This design was run with modified .lib files in place of the original ASAP7 PDK's. Gate delays, capacitances and power were changed (see the excerpt below), so these are not the results of the original ASAP7. The PDK's .lef, .gds and wire RC files are unchanged.

`config.mk`:
```
export PLATFORM = asap7
export DESIGN_NAME = gravity_step
export DESIGN_NICKNAME = d
export VERILOG_FILES = /design/src/rtl/gravity_step.sv
export SDC_FILE = /design/constraint.sdc
export NUM_CORES = 1
export LEC_CHECK = 0
export ABC_AREA = 1
export BUFFER_PORTS_ARGS = -buffer_cell BUFx2_ASAP7_75t_R
export CORE_MARGIN = 2
export CORE_UTILIZATION = 35
export CORNER = TC
export CTS_CLUSTER_DIAMETER = 15
export DETAILED_ROUTE_END_ITERATION = 7
export GPL_TIMING_DRIVEN = 0
export PLACE_DENSITY = 0.57
export SKIP_CTS_REPAIR_TIMING = 1
export SYNTH_ARGS = -nofsm -noshare
export SYNTH_HDL_FRONTEND = slang
export SYNTH_SLANG_ARGS = --single-unit
export TC_NLDM_LIB_FILES = /design/modified/asap7sc7p5t_AO_RVT_TT_nldm_211120.lib /design/modified/asap7sc7p5t_INVBUF_RVT_TT_nldm_220122.lib /design/modified/asap7sc7p5t_OA_RVT_TT_nldm_211120.lib /design/modified/asap7sc7p5t_SIMPLE_RVT_TT_nldm_211120.lib /design/modified/asap7sc7p5t_SEQ_RVT_TT_nldm_220123.lib
```
`constraint.sdc`:
```
# times in ps, capacitances in fF
create_clock -name clk_i -period 995 [get_ports clk_i]
set_input_delay 0 -clock clk_i [delete_from_list [all_inputs] [get_ports clk_i]]
set_output_delay 0 -clock clk_i [all_outputs]
set_load 10 [all_outputs]
```
`src/rtl/gravity_step.sv`:
```
// gravity_step: iterates a simple vertical-motion model for n_i steps.
// Each step first subtracts gravity from the velocity, then adds the new
// velocity to the position. All arithmetic saturates to the signed W-bit range.
//
// state | meaning
// IDLE  | waiting for start_i, results held
// SUB_V | vy <= sat(vy - g)
// ADD_Y | y <= sat(y + vy), count one step
// DONE  | one-cycle completion pulse
module gravity_step #(
  parameter int W  = 17,
  parameter int NW = 4
) (
  input  logic          clk_i,
  input  logic          rst_n_i,
  input  logic          start_i,
  input  logic [NW-1:0] n_i,
  input  logic [W-1:0]  vy_i,
  input  logic [W-1:0]  y_i,
  input  logic [W-1:0]  g_i,
  output logic [W-1:0]  vy_o,
  output logic [W-1:0]  y_o,
  output logic          busy_o,
  output logic          done_o,
  output logic          sat_o
);

  typedef enum logic [1:0] {IDLE, SUB_V, ADD_Y, DONE} state_t;

  localparam logic [W-1:0] MAX_POS = {1'b0, {(W-1){1'b1}}};
  localparam logic [W-1:0] MIN_NEG = {1'b1, {(W-1){1'b0}}};

  state_t        state_q, state_d;
  logic [W-1:0]  vy_q, vy_d;
  logic [W-1:0]  y_q, y_d;
  logic [W-1:0]  g_q, g_d;
  logic [NW-1:0] cnt_q, cnt_d;
  logic          busy_q, busy_d;
  logic          done_q, done_d;
  logic          sat_q, sat_d;

  logic [W:0]    vy_diff;
  logic [W:0]    y_sum;

  // One guard bit is enough: the top two bits disagree only on overflow.
  assign vy_diff = {vy_q[W-1], vy_q} - {g_q[W-1], g_q};
  assign y_sum   = {y_q[W-1], y_q} + {vy_q[W-1], vy_q};

  function automatic logic [W-1:0] sat_val(input logic [W:0] v);
    case (v[W:W-1])
      2'b01:   sat_val = MAX_POS;
      2'b10:   sat_val = MIN_NEG;
      default: sat_val = v[W-1:0];
    endcase
  endfunction

  function automatic logic ovf(input logic [W:0] v);
    ovf = v[W] ^ v[W-1];
  endfunction

  // Next-state and datapath computation.
  always_comb begin
    state_d = state_q;
    vy_d    = vy_q;
    y_d     = y_q;
    g_d     = g_q;
    cnt_d   = cnt_q;
    busy_d  = busy_q;
    done_d  = 1'b0;
    sat_d   = sat_q;
    case (state_q)
      IDLE: begin
        busy_d = 1'b0;
        if (start_i) begin
          vy_d   = vy_i;
          y_d    = y_i;
          g_d    = g_i;
          cnt_d  = n_i;
          sat_d  = 1'b0;
          busy_d = 1'b1;
          if (n_i == '0) begin
            state_d = DONE;
            done_d  = 1'b1;
          end else begin
            state_d = SUB_V;
          end
        end
      end
      SUB_V: begin
        vy_d    = sat_val(vy_diff);
        sat_d   = sat_q | ovf(vy_diff);
        state_d = ADD_Y;
      end
      ADD_Y: begin
        y_d   = sat_val(y_sum);
        sat_d = sat_q | ovf(y_sum);
        cnt_d = cnt_q - NW'(1);
        if (cnt_q == NW'(1)) begin
          state_d = DONE;
          done_d  = 1'b1;
        end else begin
          state_d = SUB_V;
        end
      end
      DONE: begin
        busy_d  = 1'b0;
        state_d = IDLE;
      end
      default: begin
        busy_d  = 1'b0;
        state_d = IDLE;
      end
    endcase
  end

  // State and result registers; reset aborts any run immediately.
  always_ff @(posedge clk_i or negedge rst_n_i) begin
    if (!rst_n_i) begin
      state_q <= IDLE;
      vy_q    <= '0;
      y_q     <= '0;
      g_q     <= '0;
      cnt_q   <= '0;
      busy_q  <= 1'b0;
      done_q  <= 1'b0;
      sat_q   <= 1'b0;
    end else begin
      state_q <= state_d;
      vy_q    <= vy_d;
      y_q     <= y_d;
      g_q     <= g_d;
      cnt_q   <= cnt_d;
      busy_q  <= busy_d;
      done_q  <= done_d;
      sat_q   <= sat_d;
    end
  end

  assign vy_o   = vy_q;
  assign y_o    = y_q;
  assign busy_o = busy_q;
  assign done_o = done_q;
  assign sat_o  = sat_q;

endmodule

```
`asap7_excerpts/config.mk`:
```
# Some lines of asap7/config.mk
# A value set with ?= is a default, which the design's own settings replace.
export DONT_USE_CELLS          = *x1p*_ASAP7* *xp*_ASAP7*
export DONT_USE_CELLS          += SDF* ICG*
export IO_PLACER_H             ?= M4
export IO_PLACER_V             ?= M5
export PLACE_DENSITY ?= 0.60
export MIN_ROUTING_LAYER       ?= M2
export MIN_CLK_ROUTING_LAYER   ?= M4
export MAX_ROUTING_LAYER       ?= M7
```
`asap7_excerpts/tech.lef`:
```
# Some lines of asap7/lef/asap7_tech_1x_201209.lef
LAYER M2
  TYPE ROUTING ;
  DIRECTION HORIZONTAL ;
  WIDTH 0.018 ;
  PITCH 0.045 0.036 ;
END M2
LAYER M3
  TYPE ROUTING ;
  DIRECTION VERTICAL ;
  PITCH 0.036 ;
  WIDTH 0.018 ;
END M3
LAYER M4
  TYPE ROUTING ;
  DIRECTION HORIZONTAL ;
  PITCH 0.048 ;
  WIDTH 0.024 ;
END M4
LAYER M5
  TYPE ROUTING ;
  DIRECTION VERTICAL ;
  PITCH 0.048 ;
  WIDTH 0.024 ;
END M5
LAYER M6
  TYPE ROUTING ;
  DIRECTION HORIZONTAL ;
  PITCH 0.064 ;
  WIDTH 0.032 ;
END M6
LAYER M7
  TYPE ROUTING ;
  DIRECTION VERTICAL ;
  PITCH 0.064 ;
  WIDTH 0.032 ;
  TYPE ROUTING ;
  DIRECTION VERTICAL ;
END M7
# Some lines of asap7/lef/asap7sc7p5t_28_R_1x_220121a.lef
SITE asap7sc7p5t
  CLASS CORE ;
  SIZE 0.054 BY 0.270 ;
END asap7sc7p5t
```
`asap7_excerpts/setRC.tcl`:
```
# Some lines of asap7/setRC.tcl
# Resistance in kohm and capacitance in fF, per um of wire. Final timing uses extracted values instead.
set_layer_rc -layer M2 -resistance 4.62311E-02 -capacitance 1.84542E-01
set_layer_rc -layer M3 -resistance 3.63251E-02 -capacitance 1.53955E-01
set_layer_rc -layer M4 -resistance 2.03083E-02 -capacitance 1.89434E-01
set_layer_rc -layer M5 -resistance 1.93005E-02 -capacitance 1.71593E-01
set_layer_rc -layer M6 -resistance 1.18619E-02 -capacitance 1.76146E-01
set_layer_rc -layer M7 -resistance 1.25311E-02 -capacitance 1.47030E-01
set_wire_rc -signal -resistance 3.23151E-02 -capacitance 1.73323E-01
set_wire_rc -clock -resistance 5.13971E-02 -capacitance 1.44549E-01
```
`asap7_excerpts/modified/cells.lib`:
```
/* modified .lib: these are not the original PDK's values */
/* Excerpt of the modified library that the flow read. Cells: for some kinds of gate, the type with
   the most instances after synthesis of run 1. Some cells of the worst setup path after layout of
   run 1 are included. Delay tables are given for some arcs of that path, cut to the rows and
   columns near its slews and loads. Of an arc's conditions, only those that set its delay on the
   path are kept. Further tables are examples, with their first few index points only. All files
   have the units and conditions of the first. Everything else is left out. */
/* /design/modified/asap7sc7p5t_AO_RVT_TT_nldm_211120.lib (modified) */
library (asap7sc7p5t_AO_RVT_TT_nldm_211120) {
  delay_model : table_lookup;
  capacitive_load_unit (1,ff);
  leakage_power_unit : "1pW";
  time_unit : "1ps";
  voltage_unit : "1V";
  input_threshold_pct_fall : 50;
  input_threshold_pct_rise : 50;
  nom_voltage : 0.7;
  output_threshold_pct_fall : 50;
  output_threshold_pct_rise : 50;
  slew_lower_threshold_pct_fall : 10;
  slew_lower_threshold_pct_rise : 10;
  slew_upper_threshold_pct_fall : 90;
  slew_upper_threshold_pct_rise : 90;
  lu_table_template (delay_template_7x7_x1) {
    variable_1 : input_net_transition;
    variable_2 : total_output_net_capacitance;
  }
  power_lut_template (power_template_7x7_x1) {
    variable_1 : input_transition_time;
    variable_2 : total_output_net_capacitance;
  }
  cell (AO21x1_ASAP7_75t_R) {
    area : 0.08748;
    pin (Y) {
      direction : output;
      function : "(A1 * A2) + (B)";
      timing () {
        related_pin : "A1";
        timing_sense : positive_unate;
        timing_type : combinational;
        cell_fall (delay_template_7x7_x1) {
          index_1 ("5, 10");
          index_2 ("0.72, 1.44, 2.88");
          values ( \
            "15.3684, 17.7379, 21.8398", \
            "16.5114, 18.884, 22.9936" \
          );
        }
      }
    }
    pin (A1) {
      direction : input;
      capacitance : 0.44482;
    }
    pin (A2) {
      direction : input;
      capacitance : 0.456016;
    }
    pin (B) {
      direction : input;
      capacitance : 0.45659;
    }
  }
  cell (AOI21x1_ASAP7_75t_R) {
    area : 0.11664;
    leakage_power () {
      value : 62.2099;
    }
    pin (Y) {
      direction : output;
      function : "(!A1 * !B) + (!A2 * !B)";
      internal_power () {
        related_pin : "B";
        when : "(!A1 * !A2)";
        rise_power (power_template_7x7_x1) {
          index_1 ("5, 10");
          index_2 ("0.36, 0.72");
          values ( \
            "0.213072, 0.216387", \
            "0.208246, 0.21237" \
          );
        }
      }
    }
    pin (A1) {
      direction : input;
      capacitance : 0.890016;
    }
    pin (A2) {
      direction : input;
      capacitance : 0.770631;
    }
    pin (B) {
      direction : input;
      capacitance : 0.907496;
    }
  }
}
/* /design/modified/asap7sc7p5t_INVBUF_RVT_TT_nldm_220122.lib (modified) */
library (asap7sc7p5t_INVBUF_RVT_TT_nldm_211120) {
  lu_table_template (delay_template_7x7_x1) {
    variable_1 : input_net_transition;
    variable_2 : total_output_net_capacitance;
  }
  power_lut_template (power_template_7x7_x1) {
    variable_1 : input_transition_time;
    variable_2 : total_output_net_capacitance;
  }
  cell (BUFx2_ASAP7_75t_R) {
    area : 0.0729;
    leakage_power () {
      value : 105.048;
    }
    pin (Y) {
      direction : output;
      function : "A";
      timing () {
        related_pin : "A";
        timing_sense : positive_unate;
        timing_type : combinational;
        cell_rise (delay_template_7x7_x1) {
          index_1 ("5, 10, 20");
          index_2 ("1.44, 2.88");
          values ( \
            "14.7396, 17.6254", \
            "16.2869, 19.112", \
            "19.0986, 21.9429" \
          );
        }
      }
    }
    pin (A) {
      direction : input;
      capacitance : 0.427423;
    }
  }
  cell (INVx1_ASAP7_75t_R) {
    area : 0.04374;
    leakage_power () {
      value : 45.0197;
    }
    pin (Y) {
      direction : output;
      function : "!A";
      timing () {
        related_pin : "A";
        timing_sense : negative_unate;
        timing_type : combinational;
        cell_rise (delay_template_7x7_x1) {
          index_1 ("10, 20, 40, 80, 160");
          index_2 ("0.72, 1.44, 2.88, 5.76");
          values ( \
            "6.08955, 8.13113, 12.119, 20.1166", \
            "8.11524, 10.688, 14.8152, 22.7203", \
            "10.9829, 14.489, 19.7653, 27.9733", \
            "14.7587, 19.6863, 27.1185, 38.0237", \
            "19.9956, 26.8133, 37.1427, 52.3396" \
          );
        }
      }
      internal_power () {
        related_pin : "A";
        rise_power (power_template_7x7_x1) {
          index_1 ("5, 10, 20");
          index_2 ("0.72, 1.44, 2.88");
          values ( \
            "0.119144, 0.122262, 0.124368", \
            "0.113912, 0.116853, 0.117754", \
            "0.112078, 0.113937, 0.117632" \
          );
        }
      }
    }
    pin (A) {
      direction : input;
      capacitance : 0.681921;
    }
  }
}
/* /design/modified/asap7sc7p5t_OA_RVT_TT_nldm_211120.lib (modified) */
library (asap7sc7p5t_OA_RVT_TT_nldm_211120) {
  lu_table_template (delay_template_7x7_x1) {
    variable_1 : input_net_transition;
    variable_2 : total_output_net_capacitance;
  }
  cell (OA21x2_ASAP7_75t_R) {
    area : 0.10206;
    leakage_power () {
      value : 90.6892;
    }
    pin (Y) {
      direction : output;
      function : "(A1 * B) + (A2 * B)";
    }
    pin (A1) {
      direction : input;
      capacitance : 0.604606;
    }
    pin (A2) {
      direction : input;
      capacitance : 0.637531;
    }
    pin (B) {
      direction : input;
      capacitance : 0.624193;
    }
  }
  cell (OAI21x1_ASAP7_75t_R) {
    area : 0.11664;
    pin (Y) {
      direction : output;
      function : "(!A1 * !A2) + (!B)";
      timing () {
        related_pin : "A2";
        timing_sense : negative_unate;
        timing_type : combinational;
        cell_rise (delay_template_7x7_x1) {
          index_1 ("5, 10, 20, 40, 80");
          index_2 ("0.72, 1.44, 2.88, 5.76");
          values ( \
            "10.8488, 13.8267, 19.7364, 31.4493", \
            "12.2754, 15.2616, 21.1924, 32.9359", \
            "14.8662, 18.0691, 23.9989, 35.7527", \
            "18.6594, 22.4825, 29.3037, 41.3645", \
            "24.0507, 28.7178, 37.2994, 51.5597" \
          );
        }
      }
    }
    pin (A1) {
      direction : input;
      capacitance : 1.21252;
    }
    pin (A2) {
      direction : input;
      capacitance : 1.03822;
    }
    pin (B) {
      direction : input;
      capacitance : 1.36325;
    }
  }
}
/* /design/modified/asap7sc7p5t_SIMPLE_RVT_TT_nldm_211120.lib (modified) */
library (asap7sc7p5t_SIMPLE_RVT_TT_nldm_211120) {
  lu_table_template (delay_template_7x7_x1) {
    variable_1 : input_net_transition;
    variable_2 : total_output_net_capacitance;
  }
  cell (AND2x2_ASAP7_75t_R) {
    area : 0.08748;
    leakage_power () {
      value : 136.305;
    }
    pin (Y) {
      direction : output;
      function : "(A * B)";
      timing () {
        related_pin : "A";
        timing_sense : positive_unate;
        timing_type : combinational;
        cell_rise (delay_template_7x7_x1) {
          index_1 ("5, 10");
          index_2 ("2.88, 5.76, 11.52, 23.04");
          values ( \
            "19.9862, 25.3924, 35.4915, 55.2221", \
            "21.0287, 26.4557, 36.5478, 56.283" \
          );
        }
      }
    }
    pin (A) {
      direction : input;
      capacitance : 0.526825;
    }
    pin (B) {
      direction : input;
      capacitance : 0.573691;
    }
  }
  cell (FAx1_ASAP7_75t_R) {
    area : 0.20412;
    leakage_power () {
      value : 157.02;
    }
    pin (CON) {
      direction : output;
      function : "(!A * !B) + (!A * !CI) + (!B * !CI)";
      timing () {
        related_pin : "A";
        timing_sense : negative_unate;
        timing_type : combinational;
        when : "(!B * CI)";
        cell_fall (delay_template_7x7_x1) {
          index_1 ("20, 40");
          index_2 ("0.72, 1.44");
          values ( \
            "16.4668, 20.175", \
            "20.0627, 24.1998" \
          );
        }
      }
    }
    pin (SN) {
      direction : output;
      function : "(A * B * !CI) + (A * !B * CI) + (!A * B * CI) + (!A * !B * !CI)";
    }
    pin (A) {
      direction : input;
      capacitance : 1.40676;
    }
    pin (B) {
      direction : input;
      capacitance : 1.53747;
    }
    pin (CI) {
      direction : input;
      capacitance : 1.15073;
    }
  }
  cell (NAND2x1_ASAP7_75t_R) {
    area : 0.08748;
    leakage_power () {
      value : 51.0919;
    }
    pin (Y) {
      direction : output;
      function : "(!A) + (!B)";
      timing () {
        related_pin : "B";
        timing_sense : negative_unate;
        timing_type : combinational;
        cell_fall (delay_template_7x7_x1) {
          index_1 ("20, 40, 80");
          index_2 ("0.72, 1.44");
          values ( \
            "8.68343, 11.1425", \
            "10.9681, 14.3643", \
            "13.5839, 18.1797" \
          );
        }
      }
    }
    pin (A) {
      direction : input;
      capacitance : 1.109;
    }
    pin (B) {
      direction : input;
      capacitance : 1.10917;
    }
  }
  cell (NOR2x1_ASAP7_75t_R) {
    area : 0.08748;
    leakage_power () {
      value : 69.7534;
    }
    pin (Y) {
      direction : output;
      function : "(!A * !B)";
      timing () {
        related_pin : "A";
        timing_sense : negative_unate;
        timing_type : combinational;
        cell_rise (delay_template_7x7_x1) {
          index_1 ("5, 10, 20");
          index_2 ("0.72, 1.44");
          values ( \
            "9.97086, 12.985", \
            "11.5862, 14.6242", \
            "14.151, 17.5314" \
          );
        }
      }
    }
    pin (A) {
      direction : input;
      capacitance : 1.17159;
    }
    pin (B) {
      direction : input;
      capacitance : 1.1901;
    }
  }
  cell (OR3x1_ASAP7_75t_R) {
    area : 0.08748;
    leakage_power () {
      value : 54.3326;
    }
    pin (Y) {
      direction : output;
      function : "(A) + (B) + (C)";
      timing () {
        related_pin : "A";
        timing_sense : positive_unate;
        timing_type : combinational;
        cell_fall (delay_template_7x7_x1) {
          index_1 ("10, 20, 40, 80");
          index_2 ("0.72, 1.44");
          values ( \
            "27.0535, 30.6851", \
            "29.9525, 33.5753", \
            "35.4794, 39.1842", \
            "43.7293, 47.5221" \
          );
        }
      }
    }
    pin (A) {
      direction : input;
      capacitance : 0.473207;
    }
    pin (B) {
      direction : input;
      capacitance : 0.44245;
    }
    pin (C) {
      direction : input;
      capacitance : 0.442678;
    }
  }
  cell (TIEHIx1_ASAP7_75t_R) {
    area : 0.04374;
    leakage_power () {
      value : 0.622551;
    }
    pin (H) {
      direction : output;
      function : "1";
    }
  }
  cell (XNOR2x2_ASAP7_75t_R) {
    area : 0.16038;
    leakage_power () {
      value : 108.807;
    }
    pin (Y) {
      direction : output;
      function : "(A * B) + (!A * !B)";
    }
    pin (A) {
      direction : input;
      capacitance : 0.787851;
    }
    pin (B) {
      direction : input;
      capacitance : 0.761682;
    }
  }
  cell (XOR2x2_ASAP7_75t_R) {
    area : 0.16038;
    pin (Y) {
      direction : output;
      function : "(A * !B) + (!A * B)";
      timing () {
        related_pin : "A";
        timing_sense : negative_unate;
        timing_type : combinational;
        when : "B";
        cell_rise (delay_template_7x7_x1) {
          index_1 ("40, 80, 160");
          index_2 ("1.44, 2.88");
          values ( \
            "32.9437, 35.9092", \
            "38.7791, 41.7291", \
            "47.1758, 50.1378" \
          );
        }
      }
    }
    pin (A) {
      direction : input;
      capacitance : 0.745878;
    }
    pin (B) {
      direction : input;
      capacitance : 0.787345;
    }
  }
}
/* /design/modified/asap7sc7p5t_SEQ_RVT_TT_nldm_220123.lib (modified) */
library (asap7sc7p5t_SEQ_RVT_TT_nldm_220123) {
  lu_table_template (delay_template_7x7) {
    variable_1 : input_net_transition;
    variable_2 : total_output_net_capacitance;
  }
  power_lut_template (passive_power_template_7x1) {
    variable_1 : input_transition_time;
  }
  cell (DFFASRHQNx1_ASAP7_75t_R) {
    area : 0.37908;
    leakage_power () {
      value : 190.446;
    }
    pin (QN) {
      direction : output;
      function : "IQN";
      timing () {
        related_pin : "CLK";
        timing_sense : non_unate;
        timing_type : rising_edge;
        cell_fall (delay_template_7x7) {
          index_1 ("10, 20");
          index_2 ("5.76, 11.52");
          values ( \
            "74.9608, 94.6345", \
            "78.0213, 97.6967" \
          );
        }
      }
    }
    pin (CLK) {
      direction : input;
      capacitance : 0.495302;
      internal_power () {
        when : "(!D * !RESETN * !SETN * !QN)";
        rise_power (passive_power_template_7x1) {
          index_1 ("5, 10, 20");
          values ( \
            "0.205601, 0.203363, 0.199606" \
          );
        }
      }
    }
    pin (D) {
      direction : input;
      capacitance : 0.600997;
    }
    pin (RESETN) {
      direction : input;
      capacitance : 0.791575;
    }
    pin (SETN) {
      direction : input;
      capacitance : 1.15501;
    }
    ff (IQN,IQNN) {
      clear : "!SETN";
      clocked_on : "CLK";
      next_state : "!D";
      preset : "!RESETN";
    }
  }
}
```
Results with the modified .lib:
==> Word-level counts from Yosys, hierarchy flattened <==
Cells that the tools add are included.
{ "word_totals": {"inputBits": 58, "ff_bits": 60, "wordCells": 54, "output_inout_bits": 37} }
{ "op_classes": {"muxes": 20, "bitwise": 4, "n_addsub": 3, "n_eq_ne": 9, "n_reduce_logical": 10} }
{ "op_table": {"columns": ["operator", "n"], "rows": [
  ["$pmux 17 s2", 4],
  ["$mux 17", 2],
  ["$add 17x17->18", 1],
  ["$sub 17x17->18", 1],
  ["$eq 2x2->1 const B", 4],
  ["$pmux 2 s4", 1],
  ["$pmux 4 s2", 1],
  ["$reduce_and 2->1", 4],
  ["$eq 2x1->1 const B", 3],
  ["$mux 2", 3],
  ["$reduce_bool 2->1", 3],
  ["$mux 1", 5],
  ["$eq 4x1->1 const B", 1],
  ["$logic_not 4->1", 1],
  ["$mux 4", 1],
  ["$pmux 1 s2", 2],
  ["$sub 4x1->4 const B", 1],
  ["$pmux 1 s3", 1],
  ["$reduce_bool 3->1", 1],
  ["$logic_not 2->1", 1],
  ["$ne 2x2->1 const B", 1],
  ["$or 1x1->1", 2],
  ["$xor 1x1->1", 2]
]} }

==> Longest topological paths before layout <==
Gate-level depths: netlist of run 1.
{ "depth": {"word_depth": 4, "depth_mapped": 21, "ltp_nobuf": 20} }

==> Worst setup path after synthesis of run 1 <==
Ideal clock, no wire load.
{ "synth_path": {"kind": "register -> register", "startpoint": "register vy_q[1], in the netlist vy_o[1]", "endpoint": "register y_q[0], in the netlist y_o[0]", "path_stages_with_launch": 19, "path_slack_ps": 527.1, "setup_ps": 20.0, "n_path_buf": 0, "arrival_time_ps": 447.9, "required_ps": 975.0, "synth_period_minus_slack_ps": 467.9, "cell_sequence": "DFFASRHQNx1 INVx1 FAx1 INVx1 NAND2x1 AOI21x1 INVx2 OAI21x1 AOI21x1 OAI21x1 NAND2x1 AO21x1 INVx2 FAx1 XOR2x2 AND2x2 INVx1 OR3x1 AOI22x1"} }
{ "synth_between": {"elab_chain_len": 4, "word_cells_on_any_way": 5, "classes_between": "add/sub (1); eq/ne (2); mux (2)"} }
{ "synth_rtl": {"columns": ["element", "line_no", "text"], "rows": [
  ["from (decl)", "34", "logic [W-1:0] vy_q, vy_d;"],
  ["from (signal assigned)", "129", "vy_q <= vy_d;"],
  ["$add 17x17->18 *", "47", "assign y_sum = {y_q[W-1], y_q} + {vy_q[W-1], vy_q};"],
  ["$eq 2x2->1 / $eq 2x1->1 (equally long branches)", "50", "case (v[W:W-1])"],
  ["$pmux 17 s2 *", "50", null],
  ["$pmux 17 s2 *", "71", "case (state_q)"],
  ["to (signal assigned)", "130", "y_q <= y_d;"],
  ["to (decl)", "35", "logic [W-1:0] y_q, y_d;"]
]} }
Every way passes the cells marked *; elsewhere a longest branch is shown, timed or not.
A chain may end at the register's enable or synchronous reset.

==> Final worst setup path of run 1 <==
Same ends and word-level chain as after synthesis.

==> Cells and area after synthesis of run 1, for the excerpt's cell types <==
{ "synth_cell_usage": {"columns": ["lib_cell", "n", "area_um2"], "rows": [
  ["INVx1", 132, 5.774],
  ["DFFASRHQNx1", 60, 22.745],
  ["AOI21x1", 59, 6.882],
  ["NOR2x1", 49, 4.287],
  ["NAND2x1", 47, 4.112],
  ["AND2x2", 40, 3.499],
  ["AO21x1", 39, 3.412],
  ["OA21x2", 35, 3.572],
  ["OAI21x1", 19, 2.216],
  ["XNOR2x2", 16, 2.566],
  ["BUFx2", 13, 0.948],
  ["XOR2x2", 12, 1.925],
  ["FAx1", 5, 1.021],
  ["OR3x1", 5, 0.437],
  ["TIEHIx1", 1, 0.044],
  ["other types (25)", 97, 12.655],
  ["all cells", 629, 76.093]
]} }

==> Slew, load and delay along the final worst setup path of run 1 <==
With extracted wires. A load is pins plus wire; the timer also models wire resistance, so a delay can differ from the table's value at that load.
{ "layout_launch": {"kind": "register -> register", "launch_clk_at_ps": 52.1} }
{ "layout_path_arcs": {"columns": ["lib_cell", "arc", "edge_in_out", "input_wire_delay_ps", "in_slew_ps", "fanout", "output_load_fF", "arc_delay_ps", "out_arrival_ps"], "rows": [
  ["DFFASRHQNx1", "CLK -> QN", "rise -> fall", 0.0, 18.9, 5, 6.36, 79.2, 131.3],
  ["INVx1", "A -> Y", "fall -> rise", 1.4, 56.9, 2, 2.24, 20.1, 152.7],
  ["FAx1", "A -> CON", "rise -> fall", 0.1, 23.9, 1, 0.78, 17.5, 170.3],
  ["INVx1", "A -> Y", "fall -> rise", 0.1, 21.8, 2, 2.56, 14.2, 184.6],
  ["NAND2x1", "A -> Y", "rise -> fall", 0.3, 19.4, 2, 1.39, 10.9, 195.8],
  ["AOI21x1", "A2 -> Y", "fall -> rise", 0.1, 12.8, 4, 4.91, 22.1, 217.9],
  ["INVx2", "A -> Y", "rise -> fall", 0.9, 39.2, 1, 1.09, 7.9, 226.8],
  ["OAI21x1", "A2 -> Y", "fall -> rise", 0.1, 8.5, 4, 4.07, 25.4, 252.2],
  ["AOI21x1", "A2 -> Y", "rise -> fall", 0.5, 45.1, 3, 3.49, 19.0, 271.7],
  ["OAI21x1", "A2 -> Y", "fall -> rise", 0.5, 24.9, 2, 2.09, 21.9, 294.0],
  ["NAND2x1", "B -> Y", "rise -> fall", 0.2, 28.6, 1, 0.48, 8.7, 302.9],
  ["AO21x1", "A1 -> Y", "fall -> fall", 0.0, 9.6, 1, 1.84, 19.8, 322.8],
  ["INVx2", "A -> Y", "fall -> rise", 0.3, 13.8, 1, 1.24, 6.2, 329.3],
  ["FAx1", "CI -> SN", "rise -> fall", 0.1, 6.5, 3, 1.92, 52.5, 381.9],
  ["XOR2x2", "A -> Y", "fall -> rise", 0.1, 53.4, 1, 0.60, 33.2, 415.1],
  ["AND2x2", "A -> Y", "rise -> rise", 0.0, 7.7, 6, 7.63, 28.8, 444.0],
  ["INVx1", "A -> Y", "rise -> fall", 0.6, 34.5, 5, 6.24, 23.4, 468.0],
  ["OR3x1", "A -> Y", "fall -> fall", 2.0, 35.5, 1, 1.10, 36.1, 506.1],
  ["AOI22x1", "A2 -> Y", "fall -> rise", 0.1, 15.1, 1, 0.76, 11.4, 517.5]
]} }
{ "layout_path_end": {"arrival_time_ps": 517.6, "required_ps": 1030.7, "path_slack_ps": 513.1} }

Results with the modified .lib:
==> run_results.csv, run 1 <==
group,metric,value,unit
yosys,ys_seq_elements,60,
routing,drtPass1Iterations,3,
run_status,outcome,"finished, violations left",
yosys,synth_top_cell_by_area,"DFFASRHQNx1",
sta,slew_violations,0,
yosys,yosysSeqAreaShare,29.9,%
die,core.rowCount,54,
setup_path,cp_max_fo,6,
placement,dp_cells,890,
placement,port_buffers,94,
clock_tree,cts.sinks,60,
sta,max-slew-margin-rel,17.7,%
layout,fill_cells,1232,
routing,via_per_inst,6.01,
yosys,synthTopCellsByArea,"DFFASRHQNx1 30%, AOI21x1 9.0%, INVx1 7.6%",
yosys,yosysWarningCount,1,
layout,fin_nets,995,
layout,layout-drive-gt1-share,43.1,%
clock_tree,path_clk_slew,19,ps
layout,n_antenna_cell,0,
layout,area_growth,31.7,%
yosys,netlist_top_cells_count,"132 x INVx1, 60 x DFFASRHQNx1, 59 x AOI21x1, 49 x NOR2x1, 47 x NAND2x1",
run,cap_violations,0,
yosys,synth_most_common_cell,"INVx1",
routing,routedWlPerCell,1.87,um
die,io_pins,95,
yosys,synth_flop_cell,"DFFASRHQNx1",
routing,drt_iter0_markers,117,
die,die_x,18.7,um
sta,worst_pin_slew,263,ps
sta,fin_ws,513,ps
global_routing,grt_pass1_wl,2870,um
clock_tree,numCtsBuffers,9,
setup_path,path_class,"reg -> reg",
run_status,violations,"negative hold slack",
sta,rsz0062_at_grt,"false",
global_routing,grt_usage,6.60,%
die,initial_core_util,35.5,%
global_routing,grt_pass1_vias,5294,
yosys,syn-cell-area,76.1,um^2
sta,final_hold_viol_count,1,
clock_tree,tritoncts,"done",
routing,vias,6273,
die,core-area,214,um^2
yosys,synth_top_area_share,29.9,%
yosys,synthCells,629,
sta,period_share,48.4,%
yosys,syn_area_per_cell,0.121,um^2
sta,skew,3.52,ps
placement,gp_congestion,0.557,
routing,route.antenna.remaining_nets,0,
clock_tree,clk_latency,52,ps
yosys,postSynth.asyncResetShare,100,%
setup_path,cp.arrival,518,ps
clock_tree,htree_levels,3,
setup_path,worst_setup_path_start_kind,"flip-flop",
global_routing,gr-total-overflow,0,
layout,stdcell_count,1043,
clock_tree,clk_root_buffer_cell,"BUFx4",
global_routing,grt_start_max_net_pins,61,
sta,tns,0,ps
placement,pre_cts_slack,511,ps
die,dieHeight,18.7,um
sta,finalSetupViolations,0,
placement,dp_hpwl,1520,um
min_path,hold_path.class,"in -> async",
sta,layout_min_cycle_time,482,ps
setup_path,crit_path_end_kind,"flip-flop",
sta,whs,-0.0638,ps
sta,fmax,2080,MHz
die,die_area,351,um^2
clock_tree,cts_buffer_depth,2,
yosys,synthDistinctLibCells,40,
setup_path,cp.required,1031,ps
routing,drc,0,
routing,wl,1950,um
==> path summary, 6_finish.rpt <==
path / start / slack [ps] / to / depth (start not counted)
setup / recovery: vy_o[1]$_DFFE_PN0P_ / 513 / y_o[0]$_DFFE_PN0P_ / 18
hold / removal: rst_n_i / -0.06 / vy_o[13]$_DFFE_PN0P_ / 1
setup reg to reg: vy_o[1]$_DFFE_PN0P_ / 513 / y_o[0]$_DFFE_PN0P_ / 18
hold reg to reg: cnt_q[2]$_DFFE_PN0P_ / 55 / cnt_q[2]$_DFFE_PN0P_ / 1
max in group asynchronous: rst_n_i / 941 / y_o[5]$_DFFE_PN0P_ / 1
min in group clk_i: g_i[3] / 3 / g_q[3]$_DFFE_PN0P_ / 5
==> layout by cell type (no fill, tap or decap), drive strengths merged <==
master       n
OR2          1
NAND3        1
BUF        276
AND5         1
TIEHI       60
AND4         1
AOI221       1
INV        144
AO221        1
NAND2       48
AND2        42
OA22         2
NOR2        50
DFFASRHQN   60
OR3          5
AND3         9
OAI22        1
AOI22       33
AOI21       59
XNOR2       17
AO21        39
OA21        35
AO32         2
OA211        1
FA           5
XOR2        18
OAI21       19
MAJ          4
==> registers in the layout, summed over array words and instances (netlist names) <==
register  count
g_q          17
vy_o         17
y_o          17
cnt_q         4
state_q       2
busy_o        1
done_o        1
sat_o         1
==> through the flow <==
stage	instance area [um^2]	utilization [%]
floorplan	78.7	-
global placement	88.7	41.4
detailed placement	88.7	41.4
CTS	90.1	42.1
global route	100	46.8
finish	100	46.8
==> area by class of cell <==
cell class	count	area [um^2]	share of cell area, %
Sequential cell	60	22.7	22.7
Tie cell	60	2.62	2.62
Tap cell	108	3.15	3.14
Inverter	141	6.42	6.40
Timing Repair Buffer	233	17.0	17.0
Multi-Input combinational cell	395	43.5	43.4
Clock buffer	11	1.21	1.21
Buffer	32	3.43	3.42
Clock inverter	3	0.175	0.175
==> layer usage <==
layer  global-route usage, %  up-vias  wire length, um  share of wire [%]
M1                         -     2499                -                  -
M7                         0        -                0                  0
M3                      12.5      245              931                 48
M6                         0        0                0                  0
M5                      2.33        0               80                4.1
M2                      15.4     3464              813                 42
M4                      2.15       65              127                6.5
==> critical path, stage by stage (launching register included) <==
cell	delay, ps
DFFASRHQNx1	79
INVx1	20
FAx1	17
INVx1	14
NAND2x1	11
AOI21x1	22
INVx2	8
OAI21x1	25
AOI21x1	19
OAI21x1	22
NAND2x1	9
AO21x1	20
INVx2	6
FAx1	53
XOR2x2	33
AND2x2	29
INVx1	23
OR3x1	36
AOI22x1	11
==> cells by family after synthesis <==
kind of cell	count (synthesis)	synth area share [%]
AOI/OAI and AO/OA	193	29.0
buffers and inverters	173	12.9
and+or+nand+nor	158	18.6
DFF	60	29.9
xor gates and xnor gates	35	7.51
adders and majority gates	9	2.03
other	1	0.0575
Power of run 1 is left out: the tool's default activity adds up to more than one toggle a clock period on the data nets, which glitch-free logic cannot reach.
==> inputs of run 2 (changes only) <==
--- a/config.mk
+++ b/config.mk
@@ -13,7 +13,7 @@
 export CTS_CLUSTER_DIAMETER = 15
 export DETAILED_ROUTE_END_ITERATION = 7
 export GPL_TIMING_DRIVEN = 0
-export PLACE_DENSITY = 0.57
+export PLACE_DENSITY = 0.59
 export SKIP_CTS_REPAIR_TIMING = 1
 export SYNTH_ARGS = -nofsm -noshare
 export SYNTH_HDL_FRONTEND = slang
==> constraint.sdc (replaced) <==
# times in ps, capacitances in fF
create_clock -name clk_i -period 400 [get_ports clk_i]
set_input_delay 0 -clock clk_i [delete_from_list [all_inputs] [get_ports clk_i]]
set_output_delay 0 -clock clk_i [all_outputs]
set_load 10 [all_outputs]
Results with the modified .lib:
==> run_results.csv, run 2 (synthesis results as in run 1) <==
group,metric,value,unit
clock_tree,clk_latency,54,ps
clock_tree,tritoncts,"done",
die,core-area,214,um^2
sta,fmax,2380,MHz
min_path,holdCritStartpoint,"n_i[2]",
die,core.rowCount,54,
setup_path,path_cells,"BUFx6f -> NOR2x2 -> FAx1 -> INVx1 -> NAND2x1 -> AOI21x1 -> INVx2 -> OAI21x1 -> AOI21x1 -> OAI21x1 -> NAND2x1 -> AO21x2 -> INVx2 -> FAx1 -> BUFx3 -> OR3x1 -> AND2x4 -> BUFx12f -> OA21x2 -> AOI22x1",
layout,layout-drive-gt1-share,47.1,%
layout,mostFrequentLayoutCells,"246 x BUFx2, 123 x INVx1, 60 x DFFASRHQNx1, 60 x TIEHIx1, 59 x AOI21x1",
layout,n_antenna_cell,0,
placement,gp_congestion,0.545,
die,die_x,18.7,um
sta,period_share,105,%
routing,via_per_inst,5.99,
setup_path,cpPeakStageDelay,54,ps
die,dieHeight,18.7,um
routing,routedWlPerCell,1.81,um
sta,max-slew-margin-rel,14.5,%
layout,multiInputGateArea,44.1,um^2
routing,wl,1960,um
setup_path,critPathTopFamily,"compound AO/OA/AOI/OAI gates",
setup_path,cp.required,435,ps
setup_path,worst_setup_path_start_kind,"flip-flop",
global_routing,grt_usage,6.57,%
layout,fill_cells,1284,
clock_tree,numCtsBuffers,9,
run,cap_violations,0,
global_routing,grt_pass1_vias,5459,
sta,worst_pin_slew,274,ps
die,die_area,351,um^2
min_path,hold_depth,7,
clock_tree,cts_buffer_depth,2,
min_path,min_to,"cnt_q[2]$_DFFE_PN0P_",
placement,dp_cells,890,
setup_path,cp.arrival,456,ps
placement,place_area,89.3,um^2
clock_tree,clk_root_buffer_cell,"BUFx4",
setup_path,cp_max_fo,10,
setup_path,critPathSlowestCell,"DFFASRHQNx1",
routing,route.antenna.remaining_nets,0,
routing,drt_iter0_markers,39,
sta,final_hold_viol_count,0,
sta,fin_ws,-20.9,ps
setup_path,r2r-start,"vy_o[0]$_DFFE_PN0P_",
layout,ff_latch_area,22.7,um^2
setup_path,path_class,"reg -> reg",
sta,skew,4.33,ps
clock_tree,path_clk_slew,20,ps
global_routing,grt_start_max_net_pins,61,
die,initial_core_util,35.5,%
layout,final_common_cell,"BUFx2",
global_routing,grt_pass1_wl,2890,um
run_status,violations,"negative setup slack",
global_routing,gr-total-overflow,0,
setup_path,critPathBufInv,6,
layout,final_area,106,um^2
min_path,hold_path.class,"in -> reg",
layout,stdcell_count,1084,
sta,layout_min_cycle_time,421,ps
run_status,outcome,"finished, violations left",
placement,dp_hpwl,1530,um
setup_path,r2r_cells,20,
routing,drtPass1Iterations,3,
setup_path,rrSetupSlack,-21,ps
clock_tree,htree_levels,3,
placement,port_buffers,94,
setup_path,r2r-end,"y_o[1]$_DFFE_PN0P_",
layout,area_growth,38.6,%
sta,rsz0062_at_grt,"true",
sta,finalSetupViolations,30,
setup_path,crit_path_end_kind,"flip-flop",
clock_tree,cts.sinks,60,
layout,fin_util,49.3,%
sta,slew_violations,0,
routing,drc,0,
layout,fin_nets,1034,
routing,vias,6491,
die,io_pins,95,
==> run 2: changes by cell type in the layout (fill, tap and decap cells not counted), moves of 4 or more <==
cell    before  now
BUFx3        9   40
INVx1      132  123
BUFx6f       7   12
AND2x2      40   36
INVx2        9   13
INVx3        2    6
==> run 2: worst max path at each step <==
| stage | start | to | depth (start not counted) |
|---|---|---|---|
| after global routing | vy_o[0]$_DFFE_PN0P_ | y_o[1]$_DFFE_PN0P_ | 20 |
| after CTS | vy_o[1]$_DFFE_PN0P_ | y_o[1]$_DFFE_PN0P_ | 18 |
| after floorplan | vy_o[1]$_DFFE_PN0P_ | y_o[1]$_DFFE_PN0P_ | 18 |
| final | vy_o[0]$_DFFE_PN0P_ | y_o[1]$_DFFE_PN0P_ | 20 |
| after detailed placement | vy_o[1]$_DFFE_PN0P_ | y_o[1]$_DFFE_PN0P_ | 18 |
| after global placement | vy_o[1]$_DFFE_PN0P_ | y_o[1]$_DFFE_PN0P_ | 18 |
==> run 2: layout make-up <==
class	count	share of cell area, %
buffer	31	3.48
multi-input combinational	395	41.8
sequential	60	21.6
inverter	141	6.32
clock buffer	12	1.45
tie	60	2.49
tap	108	2.99
clock inverter	4	0.249
timing repair buffer	273	19.7
==> run 2: tightest hold or removal path: stages <==
cell and delay [ps]:
BUFx2 13, BUFx2 14, BUFx2 14, INVx1 6
AOI22x1 8, INVx1 6, AOI22x1 7
==> run 2: metal layers <==
metal / wire length [um] / track usage [%] / vias up
M7: 0 / 0 / -
M6: 0 / 0 / 0
M5: 68 / 1.82 / 0
M4: 167 / 2.82 / 57
M3: 946 / 12.8 / 245
M2: 779 / 14.7 / 3606
M1: - / - / 2583
==> run 2: metrics by stage <==
step           TNS [ps]  setup slack, ps  hold WS [ps]
2_1_floorplan      -618            -40.7         -19.3
3_3_place_gp      -1413            -67.5          18.7
3_5_place_dp      -1453            -67.9          18.8
4_1_cts           -1471            -66.6         -41.7
5_1_grt            -967            -39.1         0.209
6_report           -403            -20.9          2.75
Power of run 2 is left out for the same reason.
==> inputs of run 3 (changes only) <==
--- a/config.mk
+++ b/config.mk
@@ -10,6 +10,7 @@
 export CORE_MARGIN = 2
 export CORE_UTILIZATION = 35
 export CORNER = TC
+export CTS_BUF_LIST = BUFx4_ASAP7_75t_R BUFx8_ASAP7_75t_R
 export CTS_CLUSTER_DIAMETER = 15
 export DETAILED_ROUTE_END_ITERATION = 7
 export GPL_TIMING_DRIVEN = 0
Results with the modified .lib:
==> run_results.csv, run 3 (synthesis results as in run 1) <==
group,metric,value,unit
routing,routedWlPerCell,1.81,um
setup_path,worst_setup_path_start_kind,"flip-flop",
die,die_area,351,um^2
layout,final_common_cell,"BUFx2",
layout,fin_nets,1033,
setup_path,crit_start,"vy_o[0]$_DFFE_PN0P_",
placement,port_buffers,94,
die,die_x,18.7,um
sta,rsz0062_at_grt,"true",
placement,dp_hpwl,1530,um
run_status,violations,"negative setup slack",
layout,layout-drive-gt1-share,46.8,%
sta,max-slew-margin-rel,13.7,%
routing,wl_m2,767,um
run_status,outcome,"finished, violations left",
sta,whs,2.37,ps
routing,via_per_inst,6.00,
setup_path,path_class,"reg -> reg",
clock_tree,clk_root_buffer_cell,"BUFx4",
layout,n_antenna_cell,0,
routing,routed-wl-m3,947,um
clock_tree,cts.sinks,60,
min_path,hold_path.class,"in -> reg",
sta,layout_min_cycle_time,420,ps
sta,finalSetupViolations,30,
routing,drtPass1Iterations,3,
die,io_pins,95,
clock_tree,cts_buffer_depth,2,
setup_path,cp.arrival,456,ps
run,cap_violations,0,
setup_path,cp.required,435,ps
sta,fmax,2380,MHz
die,initial_core_util,35.5,%
setup_path,cp_max_fo,10,
clock_tree,path_clk_slew,19,ps
layout,area_growth,37.9,%
die,core.rowCount,54,
routing,m4WireLength,176,um
layout,mostFrequentLayoutCells,"245 x BUFx2, 126 x INVx1, 60 x DFFASRHQNx1, 60 x TIEHIx1, 59 x AOI21x1",
global_routing,gr-total-overflow,0,
clock_tree,htree_levels,3,
clock_tree,clk_latency,54,ps
routing,vias,6497,
layout,fin_util,49.0,%
routing,route.antenna.remaining_nets,0,
global_routing,grt_usage,6.59,%
clock_tree,numCtsBuffers,9,
sta,skew,3.98,ps
sta,slew_violations,0,
routing,wl,1960,um
sta,fin_ws,-20.3,ps
sta,worst_pin_slew,276,ps
die,core-area,214,um^2
sta,period_share,105,%
sta,final_hold_viol_count,0,
global_routing,grt_start_max_net_pins,61,
die,dieHeight,18.7,um
routing,drt_iter0_markers,61,
placement,gp_congestion,0.545,
setup_path,r2r-start,"vy_o[0]$_DFFE_PN0P_",
setup_path,crit_path_end_kind,"flip-flop",
global_routing,grt_pass1_vias,5462,
global_routing,grt_pass1_wl,2890,um
routing,dr.max_layer_used,"M5",
clock_tree,tritoncts,"done",
min_path,holdCritStartpoint,"n_i[2]",
routing,drc,0,
-- run 3: cell count changes in the layout (fill, tap and decap cells not counted) --
cell    change
BUFx10      -3
BUFx2       -1
INVx1       +3
-- run 3: layer usage --
layer	GRT usage [%]	vias up
M7	0	-
M1	-	2581
M2	14.7	3598
M5	1.85	0
M6	0	0
M3	12.8	258
M4	2.82	60
-- run 3: metrics by stage --
| stage | setup slack (ps) | std cells | instance area, um^2 | TNS (ps) |
|---|---|---|---|---|
| finish | -20.3 | 1083 | 105 | -408 |
| global route | -39.0 | 1083 | 105 | -972 |
| CTS | -66.6 | 906 | 90.6 | -1490 |
| floorplan | -40.7 | 688 | 79.3 | -618 |
| detailed placement | -67.9 | 890 | 89.3 | -1453 |
| global placement | -67.5 | 890 | 89.3 | -1413 |
-- run 3: worst paths after layout --
kind | endpoint | slack [ps] | depth (start not counted)
worst max-delay path | y_o[1]$_DFFE_PN0P_ | -20 | 20
worst min-delay path | cnt_q[2]$_DFFE_PN0P_ | 2 | 7
worst max register to register | y_o[1]$_DFFE_PN0P_ | -20 | 20
worst min register to register | cnt_q[2]$_DFFE_PN0P_ | 53 | 1
max in group asynchronous | cnt_q[3]$_DFFE_PN0P_ | 328 | 2
min in group asynchronous | g_q[13]$_DFFE_PN0P_ | 10 | 2
-- run 3: layout make-up --
cell class	count	area (um^2)
flip-flops and latches	60	22.7
tie cells	60	2.62
well taps	108	3.15
inverters	141	6.66
clock buffers	9	0.919
multi-input cells	395	44.1
repair buffers	272	20.7
plain buffers	31	3.67
fillers	1285	109
clock inverters	7	0.394
-- run 3: critical path, stage by stage (launching register included) --
cell         delay, ps
DFFASRHQNx1         53
BUFx6f              21
NOR2x2              12
FAx1                20
INVx1               12
NAND2x1             13
AOI21x1             14
INVx2                7
OAI21x1             12
AOI21x1             17
OAI21x1             16
NAND2x1             10
AO21x2              19
INVx2                6
FAx1                47
BUFx3               21
OR3x1               29
AND2x4              20
BUFx12f             17
OA21x2              19
AOI22x1             11
Power of run 3 is left out for the same reason.
